This design was run with a modified .lib file in place of the original IHP SG13G2 PDK's. Gate delays, capacitances and power were changed (see the excerpt below), so these are not the results of the original IHP SG13G2. The PDK's .lef, .gds and wire RC files are unchanged.

File: src/rtl/csr_unit_pkg.sv
// Shared types and constants for the machine-mode CSR file and trap controller.
package csr_unit_pkg;

    typedef enum logic [2:0] {
        CSR_OP_NONE = 3'd0,
        CSR_OP_RW   = 3'd1,
        CSR_OP_RS   = 3'd2,
        CSR_OP_RC   = 3'd3,
        CSR_OP_RWI  = 3'd5,
        CSR_OP_RSI  = 3'd6,
        CSR_OP_RCI  = 3'd7
    } csr_op_t;

    typedef enum logic [1:0] {
        PRIV_U = 2'b00,
        PRIV_M = 2'b11
    } priv_t;

    localparam logic [11:0] CSR_SATP      = 12'h180;
    localparam logic [11:0] CSR_MSTATUS   = 12'h300;
    localparam logic [11:0] CSR_MISA      = 12'h301;
    localparam logic [11:0] CSR_MIE       = 12'h304;
    localparam logic [11:0] CSR_MTVEC     = 12'h305;
    localparam logic [11:0] CSR_MSCRATCH  = 12'h340;
    localparam logic [11:0] CSR_MEPC      = 12'h341;
    localparam logic [11:0] CSR_MCAUSE    = 12'h342;
    localparam logic [11:0] CSR_MTVAL     = 12'h343;
    localparam logic [11:0] CSR_MIP       = 12'h344;
    localparam logic [11:0] CSR_MCYCLE    = 12'hB00;
    localparam logic [11:0] CSR_MINSTRET  = 12'hB02;
    localparam logic [11:0] CSR_MCYCLEH   = 12'hB80;
    localparam logic [11:0] CSR_MINSTRETH = 12'hB82;
    localparam logic [11:0] CSR_MHARTID   = 12'hF14;

    localparam logic [31:0] MISA_VALUE = 32'h4010_0100;

    localparam logic [31:0] CAUSE_ILLEGAL     = 32'd2;
    localparam logic [31:0] CAUSE_BREAKPOINT  = 32'd3;
    localparam logic [31:0] CAUSE_ECALL_U     = 32'd8;
    localparam logic [31:0] CAUSE_ECALL_M     = 32'd11;
    localparam logic [31:0] CAUSE_M_TIMER_IRQ = 32'h8000_0007;

    localparam int MSTATUS_MIE    = 3;
    localparam int MSTATUS_MPIE   = 7;
    localparam int MSTATUS_MPP_LO = 11;
    localparam int MSTATUS_MPP_HI = 12;
    localparam int MIE_MTIE       = 7;
    localparam int MIP_MTIP       = 7;

    // Only M and U exist; the reserved encodings collapse to U.
    function automatic priv_t legalize_mpp(input logic [1:0] v);
        return (v == 2'b11) ? PRIV_M : PRIV_U;
    endfunction

endpackage

File: src/rtl/csr_counter64.sv
// 64-bit counter with independent half writes; used for mcycle and minstret.
// Only present when CSR_COUNTERS_EN is defined.
`ifdef CSR_COUNTERS_EN
module csr_counter64 (
    input  logic        clk,
    input  logic        rst,
    input  logic        inc,
    input  logic        wr_lo,
    input  logic        wr_hi,
    input  logic [31:0] wdata,
    output logic [63:0] count_o
);

    logic [63:0] count_q;
    logic [63:0] count_d;

    // A half write wins over the increment for that cycle.
    always_comb begin
        count_d = count_q;
        if (wr_lo || wr_hi) begin
            if (wr_lo) count_d[31:0]  = wdata;
            if (wr_hi) count_d[63:32] = wdata;
        end else if (inc) begin
            count_d = count_q + 64'd1;
        end
    end

    // Counter register.
    always_ff @(posedge clk) begin
        if (rst) count_q <= '0;
        else     count_q <= count_d;
    end

    assign count_o = count_q;

endmodule
`endif

File: src/rtl/csr_unit.sv
// Machine-mode CSR file and trap controller (M and U privilege only).
// Optional feature macro: CSR_COUNTERS_EN adds mcycle/minstret (64-bit).
module csr_unit
    import csr_unit_pkg::*;
#(
    parameter logic [31:0] MTVEC_RESET = 32'h0000_0000,
    parameter logic [31:0] HART_ID     = 32'd0
) (
    input  logic        clk,
    input  logic        rst,
    input  logic        stall,
    input  logic        ex_valid_i,
    input  logic [31:0] ex_pc_i,
    input  logic [31:0] ex_instr_i,
    input  logic [11:0] csr_addr_i,
    input  csr_op_t     csr_op_i,
    input  logic [31:0] csr_wdata_i,
    output logic [31:0] csr_rdata_o,
    input  logic        ex_ecall_i,
    input  logic        ex_ebreak_i,
    input  logic        ex_mret_i,
    input  logic        ex_illegal_i,
    input  logic        instret_i,
    input  logic        timer_irq_i,
    output logic        trap_redirect_o,
    output logic [31:0] trap_pc_o,
    output logic        csr_illegal_o,
    output logic [1:0]  priv_mode_o,
    output logic [31:0] satp_o
);

    priv_t       priv_q, priv_d;
    logic        mstatus_mie_q, mstatus_mie_d;
    logic        mstatus_mpie_q, mstatus_mpie_d;
    priv_t       mstatus_mpp_q, mstatus_mpp_d;
    logic        mie_mtie_q, mie_mtie_d;
    logic [31:0] mtvec_q, mtvec_d;
    logic [31:0] mscratch_q, mscratch_d;
    logic [31:0] mepc_q, mepc_d;
    logic [31:0] mcause_q, mcause_d;
    logic [31:0] mtval_q, mtval_d;
    logic [31:0] satp_q, satp_d;

    logic [31:0] csr_rdata;
    logic        csr_impl;
    logic        is_write;
    logic [31:0] csr_wnew;
    logic        csr_illegal;
    logic        trap_en;
    logic        take_trap;
    logic        mret_take;
    logic [31:0] trap_cause;
    logic [31:0] trap_tval;
    logic        csr_we;

`ifdef CSR_COUNTERS_EN
    logic [63:0] mcycle_cnt;
    logic [63:0] minstret_cnt;
`endif

    // Read mux and implemented-address decode.
    always_comb begin
        csr_rdata = '0;
        csr_impl  = 1'b1;
        case (csr_addr_i)
            CSR_MSTATUS: begin
                csr_rdata[MSTATUS_MIE]                   = mstatus_mie_q;
                csr_rdata[MSTATUS_MPIE]                  = mstatus_mpie_q;
                csr_rdata[MSTATUS_MPP_HI:MSTATUS_MPP_LO] = mstatus_mpp_q;
            end
            CSR_MISA:     csr_rdata = MISA_VALUE;
            CSR_MIE:      csr_rdata[MIE_MTIE] = mie_mtie_q;
            CSR_MTVEC:    csr_rdata = mtvec_q;
            CSR_MSCRATCH: csr_rdata = mscratch_q;
            CSR_MEPC:     csr_rdata = mepc_q;
            CSR_MCAUSE:   csr_rdata = mcause_q;
            CSR_MTVAL:    csr_rdata = mtval_q;
            CSR_MIP:      csr_rdata[MIP_MTIP] = timer_irq_i;
            CSR_SATP:     csr_rdata = satp_q;
            CSR_MHARTID:  csr_rdata = HART_ID;
`ifdef CSR_COUNTERS_EN
            CSR_MCYCLE:    csr_rdata = mcycle_cnt[31:0];
            CSR_MCYCLEH:   csr_rdata = mcycle_cnt[63:32];
            CSR_MINSTRET:  csr_rdata = minstret_cnt[31:0];
            CSR_MINSTRETH: csr_rdata = minstret_cnt[63:32];
`endif
            default:      csr_impl = 1'b0;
        endcase
    end

    // Write intent and merged write value; set/clear with zero mask is a pure read.
    always_comb begin
        is_write = 1'b0;
        csr_wnew = csr_rdata;
        case (csr_op_i)
            CSR_OP_RW, CSR_OP_RWI: begin
                is_write = 1'b1;
                csr_wnew = csr_wdata_i;
            end
            CSR_OP_RS, CSR_OP_RSI: begin
                is_write = |csr_wdata_i;
                csr_wnew = csr_rdata | csr_wdata_i;
            end
            CSR_OP_RC, CSR_OP_RCI: begin
                is_write = |csr_wdata_i;
                csr_wnew = csr_rdata & ~csr_wdata_i;
            end
            default: begin
                is_write = 1'b0;
                csr_wnew = csr_rdata;
            end
        endcase
    end

    // Access legality: unimplemented, insufficient privilege, or write to read-only space.
    always_comb begin
        csr_illegal = !rst && (csr_op_i != CSR_OP_NONE) &&
                      (!csr_impl ||
                       (csr_addr_i[9:8] > priv_q) ||
                       (is_write && csr_addr_i[11:10] == 2'b11));
    end

    // Trap priority resolution and redirect target.
    always_comb begin
        trap_en    = !stall && !rst;
        take_trap  = 1'b0;
        trap_cause = '0;
        trap_tval  = '0;
        if (trap_en) begin
            if (ex_valid_i && mstatus_mie_q && mie_mtie_q && timer_irq_i) begin
                take_trap  = 1'b1;
                trap_cause = CAUSE_M_TIMER_IRQ;
                trap_tval  = '0;
            end else if (ex_illegal_i || csr_illegal ||
                         (ex_mret_i && priv_q == PRIV_U)) begin
                take_trap  = 1'b1;
                trap_cause = CAUSE_ILLEGAL;
                trap_tval  = ex_instr_i;
            end else if (ex_ecall_i) begin
                take_trap  = 1'b1;
                trap_cause = (priv_q == PRIV_M) ? CAUSE_ECALL_M : CAUSE_ECALL_U;
                trap_tval  = '0;
            end else if (ex_ebreak_i) begin
                take_trap  = 1'b1;
                trap_cause = CAUSE_BREAKPOINT;
                trap_tval  = ex_pc_i;
            end
        end
        mret_take = trap_en && !take_trap && ex_mret_i && (priv_q == PRIV_M);
        csr_we    = trap_en && is_write && !csr_illegal && !take_trap && !mret_take;
    end

    // Next architectural state: trap, then MRET, then the plain CSR write.
    always_comb begin
        priv_d         = priv_q;
        mstatus_mie_d  = mstatus_mie_q;
        mstatus_mpie_d = mstatus_mpie_q;
        mstatus_mpp_d  = mstatus_mpp_q;
        mie_mtie_d     = mie_mtie_q;
        mtvec_d        = mtvec_q;
        mscratch_d     = mscratch_q;
        mepc_d         = mepc_q;
        mcause_d       = mcause_q;
        mtval_d        = mtval_q;
        satp_d         = satp_q;
        if (take_trap) begin
            mepc_d         = {ex_pc_i[31:2], 2'b00};
            mcause_d       = trap_cause;
            mtval_d        = trap_tval;
            mstatus_mpie_d = mstatus_mie_q;
            mstatus_mie_d  = 1'b0;
            mstatus_mpp_d  = priv_q;
            priv_d         = PRIV_M;
        end else if (mret_take) begin
            mstatus_mie_d  = mstatus_mpie_q;
            mstatus_mpie_d = 1'b1;
            priv_d         = mstatus_mpp_q;
            mstatus_mpp_d  = PRIV_U;
        end else if (csr_we) begin
            case (csr_addr_i)
                CSR_MSTATUS: begin
                    mstatus_mie_d  = csr_wnew[MSTATUS_MIE];
                    mstatus_mpie_d = csr_wnew[MSTATUS_MPIE];
                    mstatus_mpp_d  = legalize_mpp(csr_wnew[MSTATUS_MPP_HI:MSTATUS_MPP_LO]);
                end
                CSR_MIE:      mie_mtie_d = csr_wnew[MIE_MTIE];
                CSR_MTVEC:    mtvec_d    = {csr_wnew[31:2], 2'b00};
                CSR_MSCRATCH: mscratch_d = csr_wnew;
                CSR_MEPC:     mepc_d     = {csr_wnew[31:2], 2'b00};
                CSR_MCAUSE:   mcause_d   = csr_wnew;
                CSR_MTVAL:    mtval_d    = csr_wnew;
                CSR_SATP:     satp_d     = csr_wnew;
                default: ;
            endcase
        end
    end

    // Architectural state registers.
    always_ff @(posedge clk) begin
        if (rst) begin
            priv_q         <= PRIV_M;
            mstatus_mie_q  <= 1'b0;
            mstatus_mpie_q <= 1'b0;
            mstatus_mpp_q  <= PRIV_U;
            mie_mtie_q     <= 1'b0;
            mtvec_q        <= {MTVEC_RESET[31:2], 2'b00};
            mscratch_q     <= '0;
            mepc_q         <= '0;
            mcause_q       <= '0;
            mtval_q        <= '0;
            satp_q         <= '0;
        end else begin
            priv_q         <= priv_d;
            mstatus_mie_q  <= mstatus_mie_d;
            mstatus_mpie_q <= mstatus_mpie_d;
            mstatus_mpp_q  <= mstatus_mpp_d;
            mie_mtie_q     <= mie_mtie_d;
            mtvec_q        <= mtvec_d;
            mscratch_q     <= mscratch_d;
            mepc_q         <= mepc_d;
            mcause_q       <= mcause_d;
            mtval_q        <= mtval_d;
            satp_q         <= satp_d;
        end
    end

`ifdef CSR_COUNTERS_EN
    csr_counter64 u_mcycle (
        .clk     (clk),
        .rst     (rst),
        .inc     (!stall),
        .wr_lo   (csr_we && csr_addr_i == CSR_MCYCLE),
        .wr_hi   (csr_we && csr_addr_i == CSR_MCYCLEH),
        .wdata   (csr_wnew),
        .count_o (mcycle_cnt)
    );

    csr_counter64 u_minstret (
        .clk     (clk),
        .rst     (rst),
        .inc     (instret_i && !stall),
        .wr_lo   (csr_we && csr_addr_i == CSR_MINSTRET),
        .wr_hi   (csr_we && csr_addr_i == CSR_MINSTRETH),
        .wdata   (csr_wnew),
        .count_o (minstret_cnt)
    );
`else
    logic unused_instret;
    assign unused_instret = instret_i;
`endif

    assign csr_rdata_o     = rst ? 32'd0 : csr_rdata;
    assign csr_illegal_o   = csr_illegal;
    assign trap_redirect_o = take_trap || mret_take;
    assign trap_pc_o       = take_trap ? mtvec_q : (mret_take ? mepc_q : 32'd0);
    assign priv_mode_o     = priv_q;
    assign satp_o          = satp_q;

endmodule

File: config.mk
export PLATFORM = ihp-sg13g2
export DESIGN_NAME = csr_unit
export DESIGN_NICKNAME = d
export VERILOG_FILES = /design/src/rtl/csr_unit_pkg.sv /design/src/rtl/csr_counter64.sv /design/src/rtl/csr_unit.sv
export SDC_FILE = /design/constraint.sdc
export NUM_CORES = 1
export LEC_CHECK = 0
export ABC_AREA = 1
export BUFFER_PORTS_ARGS = -buffer_cell sg13g2_buf_2
export CORE_MARGIN = 20
export CORE_UTILIZATION = 60
export CTS_BUF_LIST = sg13g2_buf_16
export DETAILED_ROUTE_END_ITERATION = 10
export LIB_FILES = /design/modified/sg13g2_stdcell_typ_1p20V_25C.lib
export PLACE_DENSITY = 0.85
export SKIP_CTS_REPAIR_TIMING = 1
export SLEW_MARGIN = 25
export SYNTH_ARGS = -nofsm -noshare
export SYNTH_HDL_FRONTEND = slang
export SYNTH_HIERARCHICAL = 1
export SYNTH_SLANG_ARGS = --single-unit
File: constraint.sdc
create_clock -name clk -period 3.05 [get_ports clk]
set_clock_uncertainty 0.1 [all_clocks]
set_input_delay 0 -clock clk [delete_from_list [all_inputs] [get_ports clk]]
set_output_delay 0 -clock clk [all_outputs]
set_load 0.02 [all_outputs]
File: ihp-sg13g2_excerpts/config.mk
# From ihp-sg13g2/config.mk (excerpt)
# A value set with ?= is a default, which the design's own settings replace.
export DONT_USE_CELLS += \
sg13g2_lgcp_1 \
sg13g2_sighold \
sg13g2_slgcp_1 \
sg13g2_dfrbp_2
export IO_PLACER_V ?= Metal2
export IO_PLACER_H ?= Metal3
export CORE_MARGIN ?= 17.5
export PLACE_DENSITY ?= 0.65
export MIN_ROUTING_LAYER    ?= Metal2
export MAX_ROUTING_LAYER    ?= Metal5
File: ihp-sg13g2_excerpts/tech.lef
# From ihp-sg13g2/lef/sg13g2_tech.lef (excerpt)
LAYER Metal2
  TYPE ROUTING ;
  DIRECTION VERTICAL ;
  PITCH 0.48 ;
  WIDTH 0.20 ;
END Metal2
LAYER Metal3
  TYPE ROUTING ;
  DIRECTION HORIZONTAL ;
  PITCH 0.42 ;
  WIDTH 0.20 ;
END Metal3
LAYER Metal4
  TYPE ROUTING ;
  DIRECTION VERTICAL ;
  PITCH 0.48 ;
  WIDTH 0.20 ;
END Metal4
LAYER Metal5
  TYPE ROUTING ;
  DIRECTION HORIZONTAL ;
  PITCH 0.42 ;
  WIDTH 0.20 ;
END Metal5
# From ihp-sg13g2/lef/sg13g2_stdcell.lef (excerpt)
SITE CoreSite
  CLASS CORE ;
  SIZE 0.48 BY 3.78 ;
END CoreSite
File: ihp-sg13g2_excerpts/setRC.tcl
# From ihp-sg13g2/setRC.tcl (excerpt)
# kohm/um and pF/um, for estimates until the routed wires are extracted.
set_layer_rc -layer Metal2 -resistance 2.53519E-03 -capacitance 1.69121E-04
set_layer_rc -layer Metal3 -resistance 1.54329E-03 -capacitance 1.82832E-04
set_layer_rc -layer Metal4 -resistance 6.31424E-04 -capacitance 1.66454E-04
set_layer_rc -layer Metal5 -resistance 6.84051E-04 -capacitance 8.57431E-05
set_wire_rc -signal -resistance 2.07259E-03 -capacitance 1.73072E-04
set_wire_rc -clock -resistance 2.48603E-03 -capacitance 1.44812E-04
File: ihp-sg13g2_excerpts/modified/cells.lib
/* modified .lib: these are not the original PDK's values */
/* Excerpt of the modified library that the flow read. Cells: for some kinds of gate, the type with
   the most instances after synthesis of the first run. Some cells of the worst setup path after
   synthesis of the first run are included. Delay tables are given for some arcs of that path, cut
   to the rows and columns near its slews and loads. The other tables are samples, cut to their
   first index points. Everything else is left out. */
/* /design/modified/sg13g2_stdcell_typ_1p20V_25C.lib (modified) */
library (sg13g2_stdcell_typ_1p20V_25C) {
  delay_model : table_lookup;
  capacitive_load_unit (1,pf);
  leakage_power_unit : "1pW";
  time_unit : "1ns";
  voltage_unit : "1V";
  nom_voltage : 1.2;
  power_lut_template (POWER_7x7ds1) {
    variable_1 : input_transition_time;
    variable_2 : total_output_net_capacitance;
  }
  lu_table_template (TIMING_DELAY_7x7ds1) {
    variable_1 : input_net_transition;
    variable_2 : total_output_net_capacitance;
  }
  power_lut_template (passive_POWER_7x1ds1) {
    variable_1 : input_transition_time;
  }
  cell (sg13g2_a21oi_1) {
    area : 9.072;
    cell_leakage_power : 156.833;
    pin (Y) {
      direction : "output";
      function : "!((A1*A2)+B1)";
      timing () {
        related_pin : "A1";
        timing_sense : negative_unate;
        timing_type : combinational;
        cell_rise (TIMING_DELAY_7x7ds1) {
          index_1 ("0.0186, 0.0966");
          index_2 ("0.001, 0.0234, 0.039");
          values ( \
            "0.0408119, 0.155472, 0.2338", \
            "0.0632036, 0.183711, 0.262409" \
          );
        }
      }
      internal_power () {
        related_pin : "B1";
        rise_power (POWER_7x7ds1) {
          index_1 ("0.0186, 0.0966, 0.174");
          index_2 ("0.001, 0.0234");
          values ( \
            "0.00191816, 0.00230087", \
            "0.00186732, 0.00208801", \
            "0.00199903, 0.00202253" \
          );
        }
      }
    }
    pin (A1) {
      direction : "input";
      capacitance : 0.00289336;
    }
    pin (A2) {
      direction : "input";
      capacitance : 0.00292751;
    }
    pin (B1) {
      direction : "input";
      capacitance : 0.00276316;
    }
  }
  cell (sg13g2_and2_1) {
    area : 9.072;
    cell_leakage_power : 301.366;
    pin (X) {
      direction : "output";
      function : "(A*B)";
      timing () {
        related_pin : "A";
        timing_sense : positive_unate;
        timing_type : combinational;
        cell_rise (TIMING_DELAY_7x7ds1) {
          index_1 ("0.0186, 0.0966");
          index_2 ("0.001, 0.0234, 0.039");
          values ( \
            "0.0616567, 0.125626, 0.16627", \
            "0.0915931, 0.156468, 0.197041" \
          );
        }
      }
    }
    pin (A) {
      direction : "input";
      capacitance : 0.00333075;
    }
    pin (B) {
      direction : "input";
      capacitance : 0.00332232;
    }
  }
  cell (sg13g2_buf_1) {
    area : 7.2576;
    cell_leakage_power : 227.253;
    pin (X) {
      direction : "output";
      function : "A";
    }
    pin (A) {
      direction : "input";
      capacitance : 0.00221812;
    }
  }
  cell (sg13g2_buf_16) {
    area : 45.36;
    pin (X) {
      direction : "output";
      function : "A";
      timing () {
        related_pin : "A";
        timing_sense : positive_unate;
        timing_type : combinational;
        cell_rise (TIMING_DELAY_7x7ds1) {
          index_1 ("0.0186, 0.0966");
          index_2 ("0.001, 0.3744");
          values ( \
            "0.0319027, 0.0740669", \
            "0.0533577, 0.0962023" \
          );
        }
      }
    }
    pin (A) {
      direction : "input";
      capacitance : 0.0167089;
    }
  }
  cell (sg13g2_dfrbpq_1) {
    area : 48.9888;
    cell_leakage_power : 1041.45;
    pin (Q) {
      direction : "output";
      function : "IQ";
      timing () {
        related_pin : "CLK";
        timing_sense : non_unate;
        timing_type : rising_edge;
        cell_rise (TIMING_DELAY_7x7ds1) {
          index_1 ("0.0186, 0.0966");
          index_2 ("0.001, 0.0234");
          values ( \
            "0.128176, 0.181676", \
            "0.158984, 0.212956" \
          );
        }
      }
    }
    pin (CLK) {
      direction : "input";
      capacitance : 0.00384986;
      internal_power () {
        rise_power (passive_POWER_7x1ds1) {
          index_1 ("0.0186, 0.0966");
          values ( \
            "0.00718042, 0.00692933" \
          );
        }
      }
    }
    pin (D) {
      direction : "input";
      capacitance : 0.00197327;
    }
    pin (RESET_B) {
      direction : "input";
      capacitance : 0.00707046;
    }
    ff (IQ,IQN) {
      clear : "RESET_B'";
      clocked_on : "CLK";
      next_state : "D";
    }
  }
  cell (sg13g2_inv_1) {
    area : 5.4432;
    cell_leakage_power : 80.0141;
    pin (Y) {
      direction : "output";
      function : "!(A)";
    }
    pin (A) {
      direction : "input";
      capacitance : 0.00352696;
    }
  }
  cell (sg13g2_inv_2) {
    area : 7.2576;
    pin (Y) {
      direction : "output";
      function : "!(A)";
      timing () {
        related_pin : "A";
        timing_sense : negative_unate;
        timing_type : combinational;
        cell_rise (TIMING_DELAY_7x7ds1) {
          index_1 ("0.0186, 0.0966, 0.174");
          index_2 ("0.001, 0.0468");
          values ( \
            "0.0171665, 0.08093", \
            "0.032317, 0.121647", \
            "0.0396734, 0.153701" \
          );
        }
        cell_fall (TIMING_DELAY_7x7ds1) {
          index_1 ("0.0186, 0.0966, 0.174");
          index_2 ("0.001, 0.0468");
          values ( \
            "0.0166107, 0.0688002", \
            "0.0328494, 0.112559", \
            "0.0412437, 0.145142" \
          );
        }
      }
    }
    pin (A) {
      direction : "input";
      capacitance : 0.0069801;
    }
  }
  cell (sg13g2_nand2_1) {
    area : 7.2576;
    cell_leakage_power : 103.994;
    pin (Y) {
      direction : "output";
      function : "!(A*B)";
      timing () {
        related_pin : "A";
        timing_sense : negative_unate;
        timing_type : combinational;
        cell_fall (TIMING_DELAY_7x7ds1) {
          index_1 ("0.0186, 0.0966, 0.174");
          index_2 ("0.001, 0.0234");
          values ( \
            "0.0211045, 0.0868994", \
            "0.0370518, 0.115919", \
            "0.0460409, 0.140839" \
          );
        }
      }
      internal_power () {
        related_pin : "B";
        rise_power (POWER_7x7ds1) {
          index_1 ("0.0186, 0.0966");
          index_2 ("0.001, 0.0234");
          values ( \
            "0.00214833, 0.00231082", \
            "0.00198032, 0.00216089" \
          );
        }
      }
    }
    pin (A) {
      direction : "input";
      capacitance : 0.00398258;
    }
    pin (B) {
      direction : "input";
      capacitance : 0.00410981;
    }
  }
  cell (sg13g2_nor2_1) {
    area : 7.2576;
    cell_leakage_power : 221.406;
    pin (Y) {
      direction : "output";
      function : "!(A+B)";
    }
    pin (A) {
      direction : "input";
      capacitance : 0.00367922;
    }
    pin (B) {
      direction : "input";
      capacitance : 0.00353206;
    }
  }
  cell (sg13g2_nor2_2) {
    area : 10.8864;
    pin (Y) {
      direction : "output";
      function : "!(A+B)";
      timing () {
        related_pin : "A";
        timing_sense : negative_unate;
        timing_type : combinational;
        cell_rise (TIMING_DELAY_7x7ds1) {
          index_1 ("0.0186, 0.0966");
          index_2 ("0.001, 0.0234");
          values ( \
            "0.0338794, 0.0913346", \
            "0.0539462, 0.117732" \
          );
        }
      }
    }
    pin (A) {
      direction : "input";
      capacitance : 0.00702202;
    }
    pin (B) {
      direction : "input";
      capacitance : 0.00678123;
    }
  }
  cell (sg13g2_o21ai_1) {
    area : 9.072;
    cell_leakage_power : 210.222;
    pin (Y) {
      direction : "output";
      function : "!((A1+A2)*B1)";
      timing () {
        related_pin : "A1";
        timing_sense : negative_unate;
        timing_type : combinational;
        cell_rise (TIMING_DELAY_7x7ds1) {
          index_1 ("0.0186, 0.0966, 0.174");
          index_2 ("0.001, 0.0234");
          values ( \
            "0.0494627, 0.165484", \
            "0.0705577, 0.189464", \
            "0.0842742, 0.209986" \
          );
        }
      }
    }
    pin (A1) {
      direction : "input";
      capacitance : 0.00428187;
    }
    pin (A2) {
      direction : "input";
      capacitance : 0.00424256;
    }
    pin (B1) {
      direction : "input";
      capacitance : 0.00407623;
    }
  }
  cell (sg13g2_or2_1) {
    area : 9.072;
    cell_leakage_power : 141.321;
    pin (X) {
      direction : "output";
      function : "(A+B)";
      timing () {
        related_pin : "A";
        timing_sense : positive_unate;
        timing_type : combinational;
        cell_rise (TIMING_DELAY_7x7ds1) {
          index_1 ("0.0186, 0.0966");
          index_2 ("0.001, 0.0234");
          values ( \
            "0.0343837, 0.074628", \
            "0.0570535, 0.0976171" \
          );
        }
      }
    }
    pin (A) {
      direction : "input";
      capacitance : 0.00266625;
    }
    pin (B) {
      direction : "input";
      capacitance : 0.00248089;
    }
  }
  cell (sg13g2_tiehi) {
    area : 7.2576;
    cell_leakage_power : 109.745;
    pin (L_HI) {
      direction : "output";
      function : "1";
    }
  }
  cell (sg13g2_xnor2_1) {
    area : 14.5152;
    cell_leakage_power : 521.976;
    pin (Y) {
      direction : "output";
      function : "!(A^B)";
      timing () {
        related_pin : "A";
        timing_sense : non_unate;
        timing_type : combinational;
        cell_rise (TIMING_DELAY_7x7ds1) {
          index_1 ("0.0186, 0.0966");
          index_2 ("0.001, 0.0234");
          values ( \
            "0.041885, 0.14354", \
            "0.0630921, 0.168309" \
          );
        }
      }
    }
    pin (A) {
      direction : "input";
      capacitance : 0.00618397;
    }
    pin (B) {
      direction : "input";
      capacitance : 0.00559714;
    }
  }
}
# results with the modified .lib
## The excerpt's cells in the synthesized netlist of the first run

Instances and area:

| cell | count | total area (µm²) |
|---|---|---|
| nand2_1 | 336 | 2438.6 |
| nor2_1 | 202 | 1466.0 |
| dfrbpq_1 | 195 | 9552.8 |
| a21oi_1 | 163 | 1478.7 |
| inv_1 | 162 | 881.8 |
| o21ai_1 | 136 | 1233.8 |
| buf_1 | 57 | 413.7 |
| nor2_2 | 33 | 359.3 |
| inv_2 | 6 | 43.5 |
| or2_1 | 3 | 27.2 |
| buf_16 | 2 | 90.7 |
| and2_1 | 2 | 18.1 |
| xnor2_1 | 1 | 14.5 |
| tiehi | 1 | 7.3 |
| types not in the excerpt (21) | 505 | 5320.4 |
| all cells | 1804 | 23346.4 |

## Worst setup path after synthesis of the first run, arc by arc

No wires, ideal clock.

| launch | value |
|---|---|
| path type | input to register |
| arrival at the input port | 0.0000 ns |

Arc by arc:

| cell | pins | edge in and out | slew at the input (ns) | load (pF) | arc delay (ns) | output arrival (ns) |
|---|---|---|---|---|---|---|
| buf_8 | A->X | fall->fall | 0.0000 | 0.0255 | 0.0358 | 0.0358 |
| nor2_2 | A->Y | fall->rise | 0.0140 | 0.0150 | 0.0684 | 0.1042 |
| nand2_1 | A->Y | rise->fall | 0.0675 | 0.0103 | 0.0619 | 0.1661 |
| nor2_2 | B->Y | fall->rise | 0.0536 | 0.0119 | 0.0657 | 0.2318 |
| nand2_2 | A->Y | rise->fall | 0.0616 | 0.0229 | 0.0650 | 0.2967 |
| inv_2 | A->Y | fall->rise | 0.0588 | 0.0134 | 0.0459 | 0.3426 |
| nor2_1 | A->Y | rise->fall | 0.0398 | 0.0040 | 0.0342 | 0.3769 |
| nand2_1 | B->Y | fall->rise | 0.0235 | 0.0043 | 0.0264 | 0.4032 |
| nand3_1 | B->Y | rise->fall | 0.0222 | 0.0076 | 0.0661 | 0.4693 |
| nand2_2 | A->Y | fall->rise | 0.0617 | 0.0230 | 0.0482 | 0.5175 |
| inv_2 | A->Y | rise->fall | 0.0462 | 0.0234 | 0.0527 | 0.5702 |
| nor2_1 | B->Y | fall->rise | 0.0437 | 0.0033 | 0.0488 | 0.6191 |
| nor2b_2 | B_N->Y | rise->rise | 0.0436 | 0.0085 | 0.0972 | 0.7163 |
| buf_8 | A->X | rise->rise | 0.0582 | 0.0460 | 0.0529 | 0.7692 |
| nand3_1 | A->Y | rise->fall | 0.0215 | 0.0035 | 0.0420 | 0.8111 |
| buf_4 | A->X | fall->fall | 0.0437 | 0.0308 | 0.0543 | 0.8655 |
| nand2_2 | A->Y | fall->rise | 0.0221 | 0.0170 | 0.0314 | 0.8968 |
| buf_16 | A->X | rise->rise | 0.0415 | 0.0739 | 0.0465 | 0.9433 |
| inv_8 | A->Y | rise->fall | 0.0189 | 0.0302 | 0.0238 | 0.9671 |
| buf_16 | A->X | fall->fall | 0.0172 | 0.0660 | 0.0422 | 1.0093 |
| nor2_2 | B->Y | fall->rise | 0.0161 | 0.0036 | 0.0330 | 1.0424 |
| nor2_1 | A->Y | rise->fall | 0.0320 | 0.0020 | 0.0276 | 1.0699 |

| end of the path | value |
|---|---|
| arrival | 1.0699 ns |
| data required time | 2.8543 ns |
| slack | 1.7843 ns |

# results with the modified .lib
==> results of run 1 <==
worst min-delay path, cell delays in order:
cell and delay, ns:
buf_2 0.04, inv_1 0.04, o21ai_1 0.05, nand2_1 0.03, a21oi_1 0.05
kinds of logic after synthesis:
group	after synthesis
XOR/XNOR	1
buffers and inverters	314
AO/OA/AOI/OAI	384
flip-flops	195
AND/OR/NAND/NOR	908
other	2
cells in the mapped netlist:
library cell	instances	share of area [%]
nand3_1	193	7.5
buf_4	19	1.2
nand4_1	5	0.23
inv_2	6	0.19
nor2b_2	3	0.16
a22oi_1	82	3.8
nor4_1	2	0.093
nor3_1	3	0.12
xnor2_1	1	0.062
a221oi_1	1	0.062
inv_4	4	0.19
buf_16	2	0.39
tielo	1	0.031
nor2b_1	44	1.7
buf_2	39	1.5
nand2_1	336	10
or2_1	3	0.12
nand2b_2	2	0.12
nor2_2	33	1.5
nand2b_1	52	2.0
inv_8	2	0.16
o21ai_1	136	5.3
nand2_2	10	0.47
buf_8	23	2.3
nand3b_1	17	0.92
inv_1	162	3.8
dfrbpq_1	195	41
tiehi	1	0.031
nor2_1	202	6.3
a21oi_1	163	6.3
and2_1	2	0.078
a21oi_2	1	0.062
or3_1	1	0.054
a21o_1	1	0.054
buf_1	57	1.8
layout make-up:
cell class / count / area, sq um / share of cell area (%)
Timing Repair Buffer: 441 / 4010 / 13.7
Inverter: 174 / 1010 / 3.43
Multi-Input combinational cell: 1293 / 11100 / 37.8
Clock buffer: 49 / 2220 / 7.58
Tie cell: 197 / 1430 / 4.87
Clock inverter: 3 / 16.3 / 0.0557
Sequential cell: 195 / 9550 / 32.6
final timing paths:
| check | from | end | slack [ns] | cells past startpoint |
|---|---|---|---|---|
| worst max-delay path | mie_mtie_q | mtval_q[11] | 0.98 | 15 |
| worst min-delay path | ex_pc_i[7] | mepc_q[7] | -0.006 | 5 |
| worst max register to register | mie_mtie_q | mtval_q[11] | 0.98 | 15 |
| worst min register to register | mcause_q[27] | mcause_q[27] | 0.14 | 2 |
sequential cells by signal, summed over array words and instances (netlist names):
name	flops
mtval_q	32
mie_mtie_q	1
mstatus_mpie_q	1
mcause_q	32
mtvec_q	30
mstatus_mie_q	1
mscratch_q	32
mepc_q	30
satp_o	32
mstatus_mpp_q	2
priv_mode_o	2
power by group through the flow:
stage / registers [mW] / clock network (mW) / logic [mW]
final: 2.33 / 3.04 / 0.566
after global placement: 2.33 / 0 / 0.489
after detailed placement: 2.33 / 0 / 0.503
after global routing: 2.33 / 3.13 / 0.618
after CTS: 2.32 / 3.02 / 0.510
after floorplan: 2.32 / 0 / 0.354
through the flow:
| step | utilization [%] | area, sq um | hold WS (ns) | power (mW) | std cells |
|---|---|---|---|---|---|
| 6_report | 77.3 | 29300 | -0.00555 | 5.93 | 2352 |
| 5_1_grt | 77.3 | 29300 | -0.00347 | 6.07 | 2352 |
| 4_1_cts | 75.4 | 28600 | -0.0705 | 5.86 | 2306 |
| 3_3_place_gp | 69.5 | 26300 | 0.0300 | 2.82 | 2254 |
| 3_5_place_dp | 69.5 | 26300 | 0.0361 | 2.84 | 2254 |
| 2_1_floorplan | - | 24800 | 0.0437 | 2.68 | 1999 |
layer usage:
metal | share of wire (%) | vias to the layer above
Metal2 | 45 | 6350
Metal3 | 46 | 881
Metal4 | 9.2 | 41
Metal5 | 0.54 | -
Metal1 | - | 6940
==> impl_results.md, run 1 <==
- WL/cell: 28.2 microns
- WL Metal4: about 6000 microns
- Critical path peak fanout: 8
- Largest family of logic cells by synthesized area: simple AND/OR/NAND/NOR gates
- First-pass GRT wire length: roughly 97000 microns
- Switching Share: between 20% and 30%
- Yosys warnings: 3
- CP bufs+invs: 7
- Slew headroom: 85.6%
- Sw Pwr: about 1.5 mW
- Status: finished with violations
- Number of global-route vias before repair: approximately 13000
- Metal2 usage: between 30% and 40%
- Peak VDD IR: between 0.008 and 0.009 V
- RSZ-0062 raised after global routing: false
- Synthesized area per cell: approximately 13 sq um
- Area grow syn2layout: 25.7%
- P_int: between 4 and 5 mW
- Clock latency on the worst-skew pair: 0.16 ns
- Setup ws final: around 1 ns
- Num ports: between 200 and 250
- Seq pwr share: between 30% and 40%
- Busiest layer in global routing: Metal2
- Most frequent cells in the layout: nand2_1 (336), buf_2 (217), nor2_1 (202), dfrbpq_1 (195), tiehi (195)
- Final hold slack: -0.00555 ns
- Metal4 Usage GRT: approximately 1.3%
- Total Routing Usage GR: between 10% and 20%
- Synth cell types: 35
- CTS Root Cell: buf_16
- Port Buf Inserts: ~220
- Total Wirelength: 66400 microns
- Worst slew pin tran: roughly 0.36 ns
- Pwr Density: 202 mW/mm^2
- Synthesized area: 0.0233 sq mm
- Rows: 51
- # setup viols final: 0
- Worst path max stage delay: between 0.2 and 0.3 ns
- Starting Density: 61.5%
- Chip Height: 237 microns
- Htree depth: 5
- Final Max Tran Viols: 0
- Pins over their fanout limit: 1
- Final-report hold violation count: 1
- Period minus WS final: 2.07 ns
- Critical-path cell with the highest stage delay: nor3_1
- Via count: around 14000
- Grt Metal3 use: 25.3%
- Placer Congestion: between 0.5 and 0.6
- Mux contribution to synthesized area: 0%
- Final TNS setup: 0 ns
- Metal3 wire len: 30400 microns
- CP Capture Type: flip-flop
- Placement Setup Slack: approximately 1 ns
- Drt initial violations: around 1300
- Antenna violations before repair: 0
- Fin nets: 2472
- Routed Antenna Nets: 0
- Num Clock Sinks: a little under 200
- Antenna Cells: 0
- Simple-Gate Fraction of Synth Area: a little under a third
- Max clock buf depth: 3
- Detail Placement HPWL: between 50000 and 60000 microns
- Xor/xnor cell area share of the yosys netlist: less than 1%
- Hold/Removal Path Class: in2reg
- Die area: 0.0563 sq mm
- Total CTS buffers: 49
- Largest net degree at the start of global routing: 17
- CTS clock-pin slew for the worst setup and hold paths: roughly 0.01 ns
- Crit Path Class: reg2reg
- Metal2 Wirelength: roughly 30000 microns
- Cells after Synth: 1804
- Critical Path RT: roughly 3.0 ns
- Compound-Gate Fraction of Synth Area: between 15 and 20%
- CP Cell Sequence: nand4_1, inv_1, nor3_1, nand3_1, nand2_2, buf_1, buf_1, buf_1, buf_1, buf_1, nand2_1, nand3_1, dlygate4sd3_1, nor2_2, nor2_1
- Vias per cell: 6.04
- Failing checks: negative hold slack, max-fanout violations
- Fmax: around 480 MHz
- Core footprint: 0.0379 sq mm
- # Taps: 0
- Share of cells above drive strength 1: about 14%
- CTS tree: built
- DRC Markers: 0
- Final period util: around two thirds
- Clock power frac: between 50% and 60%
- Die W: 237 microns
- Commonest non-fill, non-tap cell in the layout: nand2_1
- Worst path most repeated cell: buf_1
- Layout fillers: roughly 1600
- Gr ovfl total: 0
- Flop and latch count out of synthesis: approximately 200
- First-pass DRT Iterations: 5
- CP delay by family, top: simple AND/OR/NAND/NOR gates
- Register area share after synthesis: around two fifths
- Max_cap viols: 0
- CP Launch Type: flip-flop
- Crit path DAT: 2.03 ns
- Combinational share of power: under 10%
- Leakage: 1410 nW
Power figures use the tool's default switching activity.
==> inputs of run 2 (changes only) <==
CORE_UTILIZATION = 53   (was 60)
PLACE_DENSITY = 0.79   (was 0.85)
clock period = 1.7 ns   (was 3.05 ns; I/O delays follow)
# results with the modified .lib
==> run 2 against run 1 <==
  * The run still ends with negative hold slack, max-fanout violations unresolved
  * Sequential share of layout area decreased by 0.59 points
  * Die area up 11%
  * Core utilization fell by 7.4 points
  * Non-clock buffer count increased by 56
  * Critical path depth down 1
  * First-iteration DRC count shrank 11%
  * Clock-buffer cell count stayed put
  * Total power up 79%
  * Routed wire length grew 1.6%
  * Final area up 1.9%
  * Via count barely moved
  * Sequential power grew 79%
==> impl_results.md, run 2 (synthesis results as in run 1) <==
- Status: finished with violations (unchanged)
- Failing checks: negative hold slack, max-fanout violations (unchanged)
- Routed Antenna Nets: 0 (unchanged)
- Critical Path RT: 1.66 ns (was 3.01 ns)
- Crit Path Class: reg2reg (unchanged)
- Critical path peak fanout: 8 (unchanged)
- Total Routing Usage GR: 14.0% (was 15.2%)
- First-pass GRT wire length: 99000 microns (was 96900 microns)
- Final TNS setup: 0 ns (unchanged)
- Peak VDD IR: 0.0133 V (was 0.00807 V)
- Final Max Tran Viols: 0 (unchanged)
- Crit path DAT: 1.58 ns (was 2.03 ns)
- Num Clock Sinks: 195 (unchanged)
- Finished Cell Area: 0.0299 sq mm (was 0.0293 sq mm)
- Detail Placement HPWL: 55000 microns (was 52200 microns)
- Crit. Startpoint: mie_mtie_q (unchanged)
- Vias per cell: 5.91 (was 6.04)
- RR Endpoint: mtval_q[23] (was mtval_q[11])
- CTS Root Cell: buf_16 (unchanged)
- Total placed instance area: 0.0270 sq mm (was 0.0263 sq mm)
- Pwr Density: 356 mW/mm^2 (was 202 mW/mm^2)
- Share of cells above drive strength 1: 15.9% (was 13.9%)
- Htree depth: 5 (unchanged)
- CTS tree: built (unchanged)
- # setup viols final: 0 (unchanged)
- CP Capture Type: flip-flop (unchanged)
- Sw Pwr: 2.61 mW (was 1.47 mW)
- Fin nets: 2528 (was 2472)
- Worst slew pin tran: 0.341 ns (was 0.361 ns)
- Final period util: 95.5% (was 67.8%)
- Antenna violations before repair: 0 (unchanged)
- Die W: 250 microns (was 237 microns)
- Fmax: 616 MHz (was 484 MHz)
- Final hold slack: -0.0118 ns (was -0.00555 ns)
- Port Buf Inserts: 217 (unchanged)
- CP Cell Sequence: nand4_1, buf_4, inv_1, nor3_1, nand3_1, buf_2, nand2_2, buf_2, buf_1, nand2_1, nand3_1, dlygate4sd3_1, nor2_2, nor2_1 (was nand4_1, inv_1, nor3_1, nand3_1, nand2_2, buf_1, buf_1, buf_1, buf_1, buf_1, nand2_1, nand3_1, dlygate4sd3_1, nor2_2, nor2_1)
- Core footprint: 0.0427 sq mm (was 0.0379 sq mm)
- Starting Density: 54.7% (was 61.5%)
- CP Launch Type: flip-flop (unchanged)
- Grt Metal3 use: 23.5% (was 25.3%)
- Max_cap viols: 0 (unchanged)
- Gr ovfl total: 0 (unchanged)
- Commonest non-fill, non-tap cell in the layout: nand2_1 (unchanged)
- Seq pwr share: 39.3% (was 39.2%)
- Most frequent cells in the layout: nand2_1 (336), buf_2 (259), nor2_1 (202), tiehi (195) (was nand2_1 (336), buf_2 (217), nor2_1 (202), dfrbpq_1 (195), tiehi (195))
- Crit Reg-Reg Startpoint: mie_mtie_q (unchanged)
- Metal4 Usage GRT: 0.927% (was 1.29%)
- Drt initial violations: 1166 (was 1314)
- Worst Hold End: mepc_q[9] (was mepc_q[7])
- Clock power frac: 51.1% (was 51.2%)
- Clock latency on the worst-skew pair: 0.15 ns (was 0.16 ns)
- Via count: 14200 (about the same)
- Reg2Reg Depth: 14 (was 15)
- Number of global-route vias before repair: 13700 (was 13400)
- CP delay by family, top: simple AND/OR/NAND/NOR gates (unchanged)
- Critical-path cell with the highest stage delay: nor3_1 (unchanged)
- Chip Height: 250 microns (was 237 microns)
- CTS clock-pin slew for the worst setup and hold paths: 0.01 ns (about the same)
- Num ports: 221 (unchanged)
- Largest net degree at the start of global routing: 17 (unchanged)
- Slew headroom: 86.4% (was 85.6%)
- Total Wirelength: 67400 microns (was 66400 microns)
- Worst path max stage delay: 0.22 ns (was 0.27 ns)
- Busiest layer in global routing: Metal2 (unchanged)
- Die area: 0.0624 sq mm (was 0.0563 sq mm)
- Metal2 usage: 32.5% (was 35.0%)
- Area grow syn2layout: 28.0% (was 25.7%)
- Combinational share of power: 9.7% (was 9.6%)
- P_int: 8.02 mW (was 4.46 mW)
- Switching Share: 24.6% (was 24.7%)
- Pins over their fanout limit: 1 (unchanged)
- Antenna Cells: 0 (unchanged)
- Leakage: 1860 nW (was 1410 nW)
- Total CTS buffers: 49 (unchanged)
- Total power: 10.6 mW (was 5.93 mW)
- CP bufs+invs: 6 (was 7)
- WL/cell: 28.0 microns (was 28.2 microns)
- First-pass DRT Iterations: 4 (was 5)
- Hold path depth: 5 (unchanged)
- Placer Congestion: 0.541 (was 0.563)
- # Taps: 0 (unchanged)
- DRC Markers: 0 (unchanged)
- Period minus WS final: 1.62 ns (was 2.07 ns)
- Rows: 54 (was 51)
- Max clock buf depth: 3 (unchanged)
- Post-layout util: 70.0% (was 77.3%)
- Final-report hold violation count: 4 (was 1)
- Worst reg-to-reg setup slack: 0.08 ns (was 0.98 ns)
- Worst hold start: ex_pc_i[9] (was ex_pc_i[7])
- Hold/Removal Path Class: in2reg (unchanged)
run 2: layer usage:
metal   share of wire, %  vias up  wire, microns
Metal5              0.48        -            321
Metal4               7.9       36           5320
Metal3                46      762          31300
Metal2                45     6363          30500
Metal1                 -     7059              -
run 2: worst max-delay path by stage:
stage | to | slack (ns) | cells past startpoint
after floorplan | mtval_q[13] | 0.43 | 22
after global placement | mtval_q[19] | 0.14 | 19
after detailed placement | mtval_q[29] | 0.04 | 17
after CTS | trap_pc_o[26] | 0.06 | 14
after global routing | mtval_q[23] | -0.002 | 15
final | mtval_q[23] | 0.08 | 14
run 2: power groups by stage:
stage               Clock [mW]  Sequential [mW]  Combinational [mW]
floorplan                    0             4.17               0.635
global placement             0             4.19               0.913
detailed placement           0             4.19               0.936
CTS                       5.43             4.17               0.945
global route              5.60             4.18                1.12
finish                    5.43             4.17                1.03
run 2: area by class of cell:
| type | instances | area, sq um |
|---|---|---|
| tie | 197 | 1430 |
| inverter | 174 | 1010 |
| timing repair buffer | 497 | 4560 |
| sequential | 195 | 9560 |
| clock buffer | 49 | 2220 |
| fill | 2146 | 12800 |
| multi-input combinational | 1293 | 11100 |
| clock inverter | 3 | 16.3 |
run 2: per-stage QoR:
stage          setup WS (ns)  std cells
3_3_place_gp           0.137       2313
4_1_cts               0.0639       2365
2_1_floorplan          0.434       1999
6_report              0.0771       2408
5_1_grt             -0.00192       2408
3_5_place_dp          0.0395       2313
run 2: worst register-to-register path: cells and delay by family, from the launching register on:
| kind | cells | stage delay [ns] |
|---|---|---|
| buffers and inverters | 6 | 0.58 |
| DFF | 1 | 0.17 |
| and+or+nand+nor | 8 | 0.67 |
==> inputs of run 3 (changes only) <==
CORE_UTILIZATION = 25   (was 53)
PLACE_DENSITY = unset   (was 0.79)
# results with the modified .lib
==> run 3 against run 2 <==
  * The flow finishes with violations (max-fanout violations)
  * Critical path depth rose by 6
  * Largest cell class unchanged
  * Flip-flop and latch count did not move
  * Sequential power barely moved
  * Routed wire length rose by 11%
  * Sequential share of layout area fell by 1.5 points
  * Critical path type is now in2reg
  * Critical endpoint unchanged
  * Register-to-register slack improved by 0.10 ns
==> impl_results.md, run 3 (synthesis results as in run 1) <==
- Status: finished with violations (unchanged)
- Failing checks: max-fanout violations (was negative hold slack, max-fanout violations)
- WL/cell: 30.2 microns (was 28.0 microns)
- DRC Markers: 0 (unchanged)
- Pins over their fanout limit: 1 (unchanged)
- Post-layout util: 33.9% (was 70.0%)
- Critical Path Stages: 20 (was 14)
- Gr ovfl total: 0 (unchanged)
- Most frequent cells in the layout: nand2_1 (336), buf_2 (263), nor2_1 (202), buf_1 (197) (was nand2_1 (336), buf_2 (259), nor2_1 (202), tiehi (195))
- Total Routing Usage GR: 8.01% (was 14.0%)
- Htree depth: 5 (unchanged)
- Worst path most repeated cell: nand3_1
- Reg2Reg Depth: 14 (unchanged)
- Leakage: 7510 nW (was 1860 nW)
- Slew headroom: 81.1% (was 86.4%)
- Final Max Tran Viols: 0 (unchanged)
- Worst slew pin tran: 0.473 ns (was 0.341 ns)
- First-pass GRT wire length: 107000 microns (was 99000 microns)
- Fin nets: 2611 (was 2528)
- Clock latency on the worst-skew pair: 0.17 ns (was 0.15 ns)
- Placed cell count: 2383 (was 2313)
- CP Launch Type: primary input (was flip-flop)
- Grt Metal3 use: 14.0% (was 23.5%)
- Port Buf Inserts: 217 (unchanged)
- Detail Placement HPWL: 64200 microns (was 55000 microns)
- CP Capture Type: flip-flop (unchanged)
- Via count: 14100 (was 14200)
- CTS Root Cell: buf_16 (unchanged)
- Chip Height: 346 microns (was 250 microns)
- Rows: 80 (was 54)
- Total Wirelength: 75100 microns (was 67400 microns)
- Critical path peak fanout: 8 (unchanged)
- Core footprint: 0.0923 sq mm (was 0.0427 sq mm)
- Vias per cell: 5.66 (was 5.91)
- Starting Density: 25.3% (was 54.7%)
- First-pass DRT Iterations: 5 (was 4)
- RR Endpoint: mtval_q[0] (was mtval_q[23])
- Die area: 0.119 sq mm (was 0.0624 sq mm)
- Busiest layer in global routing: Metal2 (unchanged)
- Num ports: 221 (unchanged)
- Final-report hold violation count: 0 (was 4)
- Critical-path cell with the highest stage delay: dlygate4sd3_1 (was nor3_1)
- Num Clock Sinks: 195 (unchanged)
- Fmax: 651 MHz (was 616 MHz)
- Layout fillers: 6225 (was 2146)
- Final period util: 90.3% (was 95.5%)
- Final cell count without fillers: 2491 (was 2408)
- Pwr Density: 343 mW/mm^2 (was 356 mW/mm^2)
- Number of global-route vias before repair: 14000 (was 13700)
- Crit Path Class: in2reg (was reg2reg)
- Commonest non-fill, non-tap cell in the layout: nand2_1 (unchanged)
- Peak VDD IR: 0.0241 V (was 0.0133 V)
- Placement Setup Slack: 0.188 ns (was 0.0395 ns)
- Die W: 346 microns (was 250 microns)
- Worst path max stage delay: 0.21 ns (was 0.22 ns)
- Metal2 usage: 18.2% (was 32.5%)
- Antenna Cells: 0 (unchanged)
- Max clock buf depth: 3 (unchanged)
- Crit path DAT: 1.49 ns (was 1.58 ns)
- Crit path to: mtval_q[23] (unchanged)
- Total CTS buffers: 49 (unchanged)
- Drt initial violations: 967 (was 1166)
- Crit Reg-Reg Startpoint: mie_mtie_q (unchanged)
- Worst reg-to-reg setup slack: 0.18 ns (was 0.08 ns)
- # Taps: 0 (unchanged)
- Metal4 Usage GRT: 0.204% (was 0.927%)
- CP Cell Sequence: buf_2, inv_1, nand4_1, nor2_1, nand3_1, buf_1, nand3_1, nand3_1, nand2_2, buf_1, nand3_1, nand2_2, buf_2, buf_2, nand2_1, buf_1, nand3_1, dlygate4sd3_1, nor2_2, nor2_1 (was nand4_1, buf_4, inv_1, nor3_1, nand3_1, buf_2, nand2_2, buf_2, buf_1, nand2_1, nand3_1, dlygate4sd3_1, nor2_2, nor2_1)
- # setup viols final: 0 (unchanged)
- Largest net degree at the start of global routing: 17 (unchanged)
- RSZ-0062 raised after global routing: false
- Setup ws final: 0.165 ns (was 0.0771 ns)
- CP delay by family, top: simple AND/OR/NAND/NOR gates (unchanged)
- CTS clock-pin slew for the worst setup and hold paths: 0.01 ns (about the same)
- Placer Congestion: 0.548 (was 0.541)
- Final TNS setup: 0 ns (unchanged)
- Hold/Removal Path Class: in2reg (unchanged)
- Area grow syn2layout: 34.1% (was 28.0%)
- Antenna violations before repair: 0 (unchanged)
- Total power: 10.7 mW (was 10.6 mW)
- Crit. Startpoint: csr_wdata_i[23] (was mie_mtie_q)
- Share of cells above drive strength 1: 17.6% (was 15.9%)
- Finished Cell Area: 0.0313 sq mm (was 0.0299 sq mm)
- Critical Path RT: 1.66 ns (about the same)
- Period minus WS final: 1.54 ns (was 1.62 ns)
- Routed Antenna Nets: 0 (unchanged)
- CTS tree: built (unchanged)
- Max_cap viols: 0 (unchanged)
- Total placed instance area: 0.0282 sq mm (was 0.0270 sq mm)
- CP bufs+invs: 8 (was 6)
- Final hold slack: 0.0199 ns (was -0.0118 ns)
## run 3: worst min path at each step
stage	end	slack, ns	cells after the start	from
CTS	mepc_q[10]	-0.08	5	ex_pc_i[10]
global route	mtval_q[1]	0.002	7	ex_pc_i[1]
detailed placement	satp_o[18]	0.10	1	satp_o[18]
finish	mtval_q[1]	0.02	7	ex_pc_i[1]
floorplan	trap_redirect_o	0.04	3	stall
global placement	satp_o[18]	0.10	1	satp_o[18]
## run 3: area by class of cell
class	count	area, sq um	area share, %
clock buffers	49	2220	7.10
repair buffers	580	5980	19.1
tie cells	197	1430	4.57
multi-input cells	1293	11100	35.5
flip-flops and latches	195	9550	30.5
inverters	174	1010	3.21
clock inverters	3	16.3	0.0522
## run 3: worst register-to-register path, stage by stage, from the launching register on
cell and delay [ns]:
dfrbpq_1 0.17, nand4_1 0.03, buf_1 0.10, inv_1 0.08, nor2_1 0.23, nor2b_1 0.16
buf_2 0.09, buf_8 0.06, nand3_1 0.05, nand2_1 0.03, dlygate4sd3_1 0.21, nor2_1 0.03
nand2_1 0.03, nand2_1 0.03, nor2_1 0.04
## run 3: metal layers
metal   vias up  part of all wire [%]  wire (microns)
Metal1     7226                     -               -
Metal2     6372                    46           34600
Metal3      501                    48           36300
Metal4        8                   5.6            4210
Metal5        -                 0.096              72
## run 3: where the power goes
part	internal, mW	switching [mW]
combinational	0.382	0.727
clock	3.57	1.87
sequential	4.12	0.0467
